==> config.mk <==
export PLATFORM = ihp-sg13g2
export DESIGN_NAME = seq_divider
export DESIGN_NICKNAME = d
export VERILOG_FILES = /design/src/rtl/div_pkg.sv /design/src/rtl/addsub_n.sv /design/src/rtl/seq_divider.sv
export SDC_FILE = /design/constraint.sdc
export NUM_CORES = 1
export LEC_CHECK = 0
export BUFFER_PORTS_ARGS = -buffer_cell sg13g2_buf_2
export CAP_MARGIN = 5
export CORE_UTILIZATION = 35
export DETAILED_ROUTE_END_ITERATION = 10
export PLACE_DENSITY_LB_ADDON = 0.1
export SYNTH_ARGS = -nofsm -noshare
export SYNTH_HDL_FRONTEND = slang
export SYNTH_SLANG_ARGS = --single-unit
==> constraint.sdc <==
create_clock -name clk -period 2.3 [get_ports clk]
set_clock_uncertainty 0.2 [all_clocks]
set_input_delay 0.46 -clock clk [delete_from_list [all_inputs] [get_ports clk]]
set_output_delay 0.46 -clock clk [all_outputs]
set_load 0.02 [all_outputs]
==> src/rtl/div_pkg.sv <==
// Shared definitions for the sequential restoring divider.
package div_pkg;

  localparam int unsigned DEFAULT_WIDTH = 4;

  typedef enum logic [1:0] {
    S_IDLE = 2'd0,
    S_RUN  = 2'd1,
    S_DONE = 2'd2
  } state_t;

endpackage

==> src/rtl/addsub_n.sv <==
// Parameterized ripple add/sub: s = a + (b ^ op) + op, carry-out on cout.
module addsub_n #(
  parameter int unsigned N = 5
) (
  input  logic [N-1:0] a,
  input  logic [N-1:0] b,
  input  logic         op,
  output logic [N-1:0] s,
  output logic         cout
);

  logic [N-1:0] bx;
  logic         carry;

  assign bx = b ^ {N{op}};

  // Bit-serial ripple chain; op doubles as the carry-in for subtraction.
  always_comb begin
    s     = '0;
    carry = op;
    for (int i = 0; i < int'(N); i++) begin
      s[i]  = a[i] ^ bx[i] ^ carry;
      carry = (a[i] & bx[i]) | (carry & (a[i] ^ bx[i]));
    end
    cout = carry;
  end

endmodule

==> src/rtl/seq_divider.sv <==
// Sequential unsigned restoring divider, one quotient bit per clock.
module seq_divider
  import div_pkg::*;
#(
  parameter int unsigned WIDTH = DEFAULT_WIDTH
) (
  input  logic             clk,
  input  logic             rst,
  input  logic [WIDTH-1:0] in_a,
  input  logic [WIDTH-1:0] in_b,
  input  logic             in_start,
  output logic             out_busy,
  output logic             out_done,
  output logic [WIDTH-1:0] out_q,
  output logic [WIDTH-1:0] out_r,
  output logic             out_divz
);

  localparam int unsigned PW    = WIDTH + 1;
  localparam int unsigned CNT_W = $clog2(WIDTH + 1);

  state_t           state, state_nxt;
  logic [WIDTH-1:0] q_sr;
  logic [WIDTH-1:0] div_r;
  logic [PW-1:0]    p_r;
  logic [CNT_W-1:0] cnt;

  logic             accept;
  logic             last_step;
  logic [PW-1:0]    p_sh;
  logic [PW-1:0]    trial;
  logic             no_borrow;
  logic [PW-1:0]    p_step;
  logic [WIDTH-1:0] q_step;

  assign accept    = in_start && (state != S_RUN);
  assign last_step = (cnt == CNT_W'(WIDTH - 1));

  // One restoring step: shift {P,Q} left, trial-subtract the divisor.
  assign p_sh = {p_r[WIDTH-1:0], q_sr[WIDTH-1]};

  addsub_n #(.N(PW)) u_sub (
    .a    (p_sh),
    .b    ({1'b0, div_r}),
    .op   (1'b1),
    .s    (trial),
    .cout (no_borrow)
  );

  assign p_step = no_borrow ? trial : p_sh;
  assign q_step = {q_sr[WIDTH-2:0], no_borrow};

  always_comb begin
    state_nxt = state;
    case (state)
      S_IDLE: begin
        if (in_start) state_nxt = (in_b == '0) ? S_DONE : S_RUN;
      end
      S_RUN: begin
        if (last_step) state_nxt = S_DONE;
      end
      S_DONE: begin
        if (in_start) state_nxt = (in_b == '0) ? S_DONE : S_RUN;
        else          state_nxt = S_IDLE;
      end
      default: state_nxt = S_IDLE;
    endcase
  end

  always_ff @(posedge clk) begin
    if (rst) begin
      state    <= S_IDLE;
      q_sr     <= '0;
      div_r    <= '0;
      p_r      <= '0;
      cnt      <= '0;
      out_busy <= 1'b0;
      out_done <= 1'b0;
      out_q    <= '0;
      out_r    <= '0;
      out_divz <= 1'b0;
    end else begin
      state    <= state_nxt;
      out_busy <= (state_nxt == S_RUN);
      out_done <= (state_nxt == S_DONE);
      if (accept) begin
        q_sr     <= in_a;
        div_r    <= in_b;
        p_r      <= '0;
        cnt      <= '0;
        out_divz <= 1'b0;
        // Divide by zero bypasses RUN and publishes results immediately.
        if (in_b == '0) begin
          out_q    <= '1;
          out_r    <= in_a;
          out_divz <= 1'b1;
        end
      end else if (state == S_RUN) begin
        q_sr <= q_step;
        p_r  <= p_step;
        cnt  <= cnt + CNT_W'(1);
        if (last_step) begin
          out_q <= q_step;
          out_r <= p_step[WIDTH-1:0];
        end
      end
    end
  end

endmodule

==> results of run 1 <==
[cells in the mapped netlist (2+ instances only)]
cell	instances
xnor2_1	4
dfrbpq_1	26
and2_1	3
nand2_1	26
nand3b_1	3
nor4_1	2
nor2_1	25
buf_1	6
a21o_1	4
inv_1	7
a221oi_1	3
a22oi_1	3
o21ai_1	9
nand2b_1	7
nor3_1	7
mux2_1	4
a21oi_1	15
and4_1	3
xor2_1	2
nand3_1	3
nor2b_1	4
[kinds of logic after synthesis]
logic type | after synthesis
AOI/OAI and AO/OA | 34
xor gates and xnor gates | 6
buffers and inverters | 14
DFF | 26
muxes | 5
other | 1
and+or+nand+nor | 88
[flip-flops by register name, summed over array words and instances (netlist names)]
| name | flops |
|---|---|
| cnt | 3 |
| div_r | 4 |
| out_divz | 1 |
| out_done | 1 |
| out_q | 4 |
| out_r | 4 |
| p_r | 4 |
| q_sr | 4 |
| state | 1 |
[through the flow]
step | instances | total power, mW | hold slack (ps) | util
3_5_place_dp | 220 | 0.757 | 97.8 | 0.420
5_1_grt | 227 | 0.969 | 128 | 0.432
2_1_floorplan | 199 | 0.725 | 85.4 | -
6_report | 227 | 0.930 | 105 | 0.432
4_1_cts | 227 | 0.940 | 113 | 0.432
3_3_place_gp | 220 | 0.754 | 90.4 | 0.420
[worst paths after layout]
path,cells past startpoint,slack (ps),startpoint,end
max,6,730,q_sr[3],out_r[0]
max reg2reg,6,730,q_sr[3],out_r[0]
min reg2reg,2,110,out_divz,out_divz
min,2,110,out_divz,out_divz
[worst min-delay path, cell delays in order, from the launching register on]
cell,delay (ps)
dfrbpq_1,180
nand2_1,30
a21oi_1,50
[report_power, final]
group,switching [mW],total (mW),internal [mW]
clock network,0.0979,0.181,0.0831
registers,0.0124,0.647,0.634
logic,0.0602,0.102,0.0422
total,0.171,0.930,0.759
[metal layers]
layer	GRT usage	wire (µm)	vias to the layer above
Metal1	-	-	691
Metal2	0.123	2740	580
Metal3	0.0879	2390	13
Metal4	0	139	0
Metal5	0	0	-
[cell type report]
cell class / count / area, µm²
inverters: 7 / 38.1
clock buffers: 5 / 72.6
tie cells: 26 / 189
clock inverters: 2 / 10.9
fillers: 483 / 4080
multi-input cells: 133 / 1280
repair buffers: 28 / 241
flip-flops and latches: 26 / 1270
==> metrics.txt, run 1 <==
share of the synthesized area in the top cell type 0.481; Chip Height 122 µm; Setup-failing EPs final 0; maximum VDD drop 2.02 mV; tap cells 0; Clock transition at path regs 50 ps; status finished clean; placed instance area 3020 µm²; Critical Path AT 1420 ps; Avg Synthesized Cell Area 15.2 µm²; Synth-to-Final Area Change 17.1%; simple-gate portion of the synthesized area 0.284; DRT Pass-1 Iters 4; IO Pins 22; Synth Instances 174; post-synthesis mux area share 0.0350; post-synthesis cell type count 29; CP max stage delay 230 ps; Placement Setup Slack 566 ps; Tmin final 1570 ps; hold buffers post-CTS 0; critical path cell sequence nor2b_1, o21ai_1, a21oi_1, a221oi_1, xnor2_1, a221oi_1; Leak 258 nW; post-route cell area 3100 µm²; final wirelength 5270 µm; DR WL/cell 23.2 µm; first-pass GRT wire length 8540 µm; CP most frequent cell a221oi_1; worst hold path type flop to flop; vias per std cell 5.66; Die W 122 µm; Synth area leaders dfrbpq_1 (48%), nand2_1 (7.1%), nor2_1 (6.9%), a21oi_1 (5.1%), o21ai_1 (3.1%); largest net degree at the start of global routing 9; post-DP HPWL 4280 µm; CTS resizes 0; Final ANT Viol Nets 0; Post-CTS Setup Bufs 0; complex-gate fraction of the synthesized area 0.130; Slew Limit Fails 0; CTS H-tree lvls 2; Critical Path End Type flop; vias in the first global route 1416; Initial DRC Count 90; Synth area leader dfrbpq_1; core area 7190 µm²; largest family of logic cells by synthesized area simple AND/OR/NAND/NOR gates; Setup crit start kind flop; register bit count reported by yosys 26; measured slew at the worst slew-check pin 257 ps; CP bufs+invs 0; Mapped Area 2650 µm²; register area share after synthesis 0.481; Sink Count 26; Clock Tree Buf Depth 2; Layout Nets 238; # DRC 0; TritonCTS clock tree done; max-fanout violation count 0; Hold Vio Cnt, Final 0; Placement Rows 22; IO buf count 21; Rel. slew slack 0.897; CTS buffer count 5; GRT Total Usage 0.0517; CTS Root Cell buf_4; setup ws final 734 ps; global route overflow 0; Antenna Cells 0; crit path max fanout 4; Starting Density 0.368; share of layout cells above drive strength 1 0.119; Clock Latency Late Sink 200 ps; xor-xnor portion of the synthesized cell area 0.0329; Post-synth top flop dfrbpq_1; DIE AREA 14900 µm²; Fin Setup TNS 0 ps; most frequent cells in the layout nand2_1 (26), dfrbpq_1 (26), tiehi (26), nor2_1 (25), buf_2 (21); cell family with most CP delay compound AO/OA/AOI/OAI gates; WS Path Type flop to flop; GPL Wtd Cong 0.496; max cap viols 0; initial antenna violation count 0; power density cells 300 nW/µm²; period utilization 0.681; RSZ-0062 raised after global routing no; slowest CP cell dfrbpq_1; YS warnings 1; vias 1284; FMAX 638 MHz; CP required 2150 ps
(Power assumes the default switching activity.)
==> run 2, diff against run 1 <==
- ABC_AREA: default -> 1
- clock period: 2.3 -> 1.3 ns (I/O delays scaled with it)
==> run 2 against run 1 <==
Setup slack got worse by 830 ps. The flow now finishes with violations (negative setup slack). Combinational power rose to 2.7 times the previous value. Cell area is 2.5% higher. Global-route usage is 0.43 points lower. Count of clock-buffer cells in the layout unchanged. Die area decreased by 7.0%. Highest routed layer unchanged. Sequential cell count unchanged.
==> metrics.txt, run 2 <==
status complete, but fails checks; failing checks negative setup slack; Metal2 Wirelength 2610 µm (-5.1%); vias 1217 (-5.2%); Die W 118 µm (-3.6%); Avg Synthesized Cell Area 15.6 µm² (+2.7%); final design utilization 0.488 (+0.0560); most common cell after layout, fill and taps aside buf_1; maximum VDD drop 3.76 mV (+86%); DR WL/cell 19.7 µm (-15%); post-DP HPWL 3530 µm (-18%); top-count cell post-synth dfrbpq_1; placed instance area 2880 µm² (-4.6%); Clock transition at path regs 50 ps (about the same); Synth-to-Final Area Change 33.0%; FMAX 716 MHz (+12%); IO buf count 21 (unchanged); Hold Vio Cnt, Final 0 (unchanged); max cap viols 0 (unchanged); CTS H-tree lvls 2 (unchanged); Hold Crit Depth 2 (unchanged); most frequent cells in the layout buf_1 (33), tiehi (26), dfrbpq_1 (25), buf_2 (21), o21ai_1 (20); CTS Root Cell buf_4; Post-synth top flop dfrbpq_1; Slew Limit Fails 0 (unchanged); first-pass GRT wire length 7090 µm (-17%); Tmin final 1400 ps (-170 ps); core area 6520 µm² (-9.3%); post-route cell area 3180 µm² (+2.5%); Leak 219 nW (-15%); initial antenna violation count 0 (unchanged); critical path cell sequence buf_1, buf_1, buf_1, buf_1, buf_1, buf_1, buf_1, buf_1, nand2_2, nand2_2, nand3_1, a21oi_2; Clock Tree Buf Depth 2 (unchanged); post-synthesis cell type count 23 (-21%); register area share after synthesis 0.533 (+0.0519); share of the synthesized area in the top cell type 0.533 (+0.0519); Setup crit start kind flop; Fin Setup TNS -163 ps (-163 ps); slowest CP cell dfrbpq_1; global route overflow 0 (unchanged); Chip Height 118 µm (-3.6%); YS warnings 1 (unchanged); RSZ-0062 raised after global routing yes; CTS buffer count 5 (unchanged); Layout Nets 249 (+4.6%); GRT Total Usage 0.0474 (-0.00430); measured slew at the worst slew-check pin 200 ps (-57.7 ps); Synth area leader dfrbpq_1; Setup-failing EPs final 2 (+2); Starting Density 0.367 (-0.00168); Initial DRC Count 57 (-37%); vias per std cell 5.11 (-9.6%); worst hold path type input pin to flop; CP most frequent cell buf_1; final wirelength 4700 µm (-11%); Metal3 WL post-DR 2040 µm (-14%); max-fanout violation count 0 (unchanged); DIE AREA 13800 µm² (-7.0%); power density cells 544 nW/µm² (+81%); Synth area leaders dfrbpq_1 (53%), a21oi_1 (8.7%), o21ai_1 (7.6%), nand2_1 (3.6%), nor2_1 (3.3%); Synth Instances 153 (-12%); share of layout cells above drive strength 1 0.261 (+0.142); Critical Path End Type flop; largest net degree at the start of global routing 9 (unchanged); CP required 1170 ps (-980 ps); Routed Metal4 length 47 µm (-66%); Placement Rows 21 (-4.5%); tap cells 0 (unchanged); register bit count reported by yosys 26 (unchanged); DRT Pass-1 Iters 4 (unchanged); Critical Path AT 1270 ps (-150 ps); WS Path Type flop to flop; Antenna Cells 0 (unchanged); Reg2Reg Depth 12 (+6); period utilization 1.07 (+0.393); GPL Wtd Cong 0.502 (+1.3%); Final ANT Viol Nets 0 (unchanged); CP max stage delay 200 ps (-30 ps); most common library cells after synthesis dfrbpq_1 (26), a21oi_1 (23), o21ai_1 (20), inv_1 (13), nand2_1 (12); TritonCTS clock tree done; # DRC 0 (unchanged); Sink Count 26 (unchanged); IO Pins 22 (unchanged); setup ws final -96.1 ps (-830 ps); Clock Latency Late Sink 200 ps (about the same); hold buffers post-CTS 0 (unchanged); Hold Slack 56.2 ps (-49.1 ps); crit path max fanout 2 (-2); vias in the first global route 1183 (-16%); Mapped Area 2390 µm² (-9.7%); Rel. slew slack 0.920 (+0.0230)
-- run 2: stage by stage --
step           power, mW  cells  setup slack, ps
5_1_grt             1.81    238             -193
2_1_floorplan       1.30    178              120
4_1_cts             1.70    219             19.4
3_5_place_dp        1.38    211             19.6
3_3_place_gp        1.38    211             13.0
6_report            1.73    238            -96.1
-- run 2: worst paths after layout --
| kind | from | to | slack (ps) |
|---|---|---|---|
| min | rst | q_sr[0] | 60 |
| max | div_r[0] | out_r[0] | -100 |
| min reg2reg | cnt[2] | cnt[2] | 110 |
| max reg2reg | div_r[0] | out_r[0] | -100 |
-- run 2: power breakdown --
part           internal (mW)  switching [mW]
registers               1.13          0.0148
logic                  0.108           0.164
clock network          0.147           0.170
-- run 2: metal layers --
| metal | GRT usage | up-vias | part of all wire |
|---|---|---|---|
| Metal1 | - | 675 | - |
| Metal2 | 0.112 | 528 | 0.55 |
| Metal3 | 0.0813 | 14 | 0.43 |
| Metal4 | 0 | 0 | 0.010 |
| Metal5 | 0 | - | 0 |
-- run 2: critical path, delay by kind of cell (launching register included) --
family          cells  cell delay [ps]
buf+inv             8              590
simple gates        3              210
flops               1              200
compound gates      1               80
-- run 2: kinds of logic after synthesis --
family                 count (synthesis)  synth area share
AND/OR/NAND/NOR                       52             0.191
AO/OA/AOI/OAI                         47             0.186
flip-flops                            26             0.533
buffers and inverters                 23            0.0623
XOR/XNOR                               4            0.0243
other                                  1           0.00304
-- run 2: final cells by class --
cell class | count | area, µm²
Tie cell | 26 | 189
Sequential cell | 26 | 1280
Fill cell | 409 | 3340
Clock inverter | 2 | 10.9
Clock buffer | 5 | 72.6
Inverter | 20 | 125
Timing Repair Buffer | 56 | 477
Multi-Input combinational cell | 103 | 1030
-- run 2: timing repair --
item	CTS	global route
pin swaps	1	8
setup endpoints to repair	1	10
setup buffers	1	21
gates resized for setup	1	14
hold endpoints to repair	0	0
==> run 3, diff against run 2 <==
- BUFFER_PORTS_ARGS: -buffer_cell sg13g2_buf_2 -> -buffer_cell sg13g2_buf_4
- SLEW_MARGIN: default -> 30
==> run 3 against run 2 <==
The flow now finishes without violations. Maximum frequency grew 11%. Utilization grew 0.22 points. Count of clock-buffer cells in the layout is the same. First-iteration DRC count is 19% lower. Cell area increased by 0.46%. Sequential cell count stayed put. Worst hold slack lost 29 ps. Register-to-register slack improved by 140 ps. Routed wire length decreased by 5.4%. Sequential share of layout area is 0.13 points lower. Non-clock buffer count shrank 7. Via count fell by 3.7%.
==> metrics.txt, run 3 (synthesized netlist as in run 2, its figures left out) <==
Clock Tree Buf Depth 2 (unchanged); CP required 1170 ps (about the same); Sink Count 26 (unchanged); global route overflow 0 (unchanged); Layout Nets 242 (-2.8%); first-pass GRT wire length 7090 µm (unchanged); power density cells 538 nW/µm² (-1.0%); Clock Latency Late Sink 190 ps (about the same); measured slew at the worst slew-check pin 186 ps (-13.5 ps); largest net degree at the start of global routing 9 (unchanged); critical path cell sequence inv_4, nor2_2, o21ai_1, nand2_1, nand2_2, nand2_2, nand2_2, inv_2, nand2b_1, nand3_1, a21oi_1; Placement Rows 21 (unchanged); share of layout cells above drive strength 1 0.242 (-0.0181); Synth-to-Final Area Change 33.6%; maximum VDD drop 3.66 mV (-2.6%); Setup-failing EPs final 0 (-2); post-route cell area 3190 µm² (+0.46%); status finished clean; FF-to-FF setup slack 40 ps (+140 ps); placed instance area 2960 µm² (+2.8%); DIE AREA 13800 µm² (unchanged); initial antenna violation count 0 (unchanged); most frequent cells in the layout buf_4 (27), buf_1 (27), tiehi (26), dfrbpq_1 (24), o21ai_1 (20); core area 6520 µm² (unchanged); IO buf count 21 (unchanged); vias in the first global route 1219 (+3.0%); Critical Path AT 1130 ps (-140 ps); IO Pins 22 (unchanged); tap cells 0 (unchanged); RSZ-0062 raised after global routing yes; CTS Root Cell buf_4; final design utilization 0.490 (+0.00223); Reg2Reg Depth 11 (-1); Leak 218 nW (-0.67%); overall power 1.72 mW (-0.60%); Slew Limit Fails 0 (unchanged); Metal4 Use GR 0 (unchanged); CTS buffer count 5 (unchanged); Chip Height 118 µm (unchanged); post-DP HPWL 3480 µm (-1.4%); Hold Slack 26.8 ps (-29.4 ps); R2R Path Start div_r[0]; CP max stage delay 200 ps (about the same); final wirelength 4440 µm (-5.4%); Initial DRC Count 46 (-19%); Metal3 Usage GRT 0.0782 (-0.00310); Rel. slew slack 0.926 (+0.00540); grt Metal2 use 0.110 (-0.00172); GRT Total Usage 0.0462 (-0.00126); Starting Density 0.367 (unchanged); DR WL/cell 19.2 µm (-2.5%); Setup crit start kind flop; max-fanout violation count 0 (unchanged); DRT Pass-1 Iters 4 (unchanged); WS Path Type flop to flop; worst hold path type input pin to flop; R2R Path End out_r[2]; Final ANT Viol Nets 0 (unchanged); Min-Delay Endpoint q_sr[0]; GPL Wtd Cong 0.499 (-0.54%); max cap viols 0 (unchanged); period utilization 0.969 (-0.105); # DRC 0 (unchanged); Antenna Cells 0 (unchanged); Die W 118 µm (unchanged); Hold Vio Cnt, Final 0 (unchanged); vias 1172 (-3.7%); TritonCTS clock tree done; vias per std cell 5.07 (-0.78%); CP most frequent cell nand2_2; GRT busiest layer Metal2; Critical Path End Type flop; crit path max fanout 6 (+4); slowest CP cell dfrbpq_2; Tmin final 1260 ps (-136 ps); hold buffers post-CTS 0 (unchanged); FMAX 794 MHz (+11%); CTS H-tree lvls 2 (unchanged); Clock transition at path regs 50 ps (about the same); Hold Startpoint rst; Hold Crit Depth 2 (unchanged)
run 3: changes by cell type in the layout (fill, tap and decap cells not counted), sizes merged:
cell,delta
buf,-7
run 3: stage by stage:
step	instances	setup slack (ps)	TNS (ps)
floorplan	178	120	0
global placement	210	-2.69	-2.69
detailed placement	210	18.1	0
CTS	217	3.42	0
global route	231	-113	-426
finish	231	40.2	0
run 3: area by class of cell:
cell class	count	area (µm²)
fillers	410	3320
tie cells	26	189
clock buffers	5	72.6
inverters	20	129
clock inverters	2	10.9
repair buffers	49	515
multi-input cells	103	998
flip-flops and latches	26	1280
run 3: how the worst max path moves through the flow:
| stage | start | to | slack, ps | cells past startpoint |
|---|---|---|---|---|
| 2_1_floorplan | state[0] | out_q[0] | 120 | 9 |
| 4_1_cts | p_r[0] | out_r[2] | 3 | 10 |
| 5_1_grt | div_r[0] | out_r[2] | -110 | 11 |
| 6_report | div_r[0] | out_r[2] | 40 | 11 |
| 3_5_place_dp | p_r[0] | out_r[2] | 20 | 10 |
| 3_3_place_gp | p_r[0] | out_r[2] | -3 | 10 |
run 3: where the power goes:
group          internal [mW]  switching [mW]  total (mW)
clock                  0.147           0.170       0.317
sequential              1.13          0.0160        1.14
combinational          0.109           0.149       0.259
run 3: what timing repair did:
item | 4_1_cts | 5_1_grt
setup buffers | 0 | 15
pin swaps | 1 | 9
resized for setup | 1 | 10
endpoints found under the setup margin | 1 | 11
run 3: routing by layer:
layer	routed length, µm	vias up	part of all wire
Metal5	0	-	0
Metal4	42	0	0.0095
Metal3	1980	10	0.45
Metal2	2420	501	0.54
Metal1	-	661	-
run 3: critical path, delay by kind of cell, from the launching register on:
kind            cells  cell delay, ps
simple gates        7             440
compound gates      2             220
flops               1             200
buf+inv             2              80
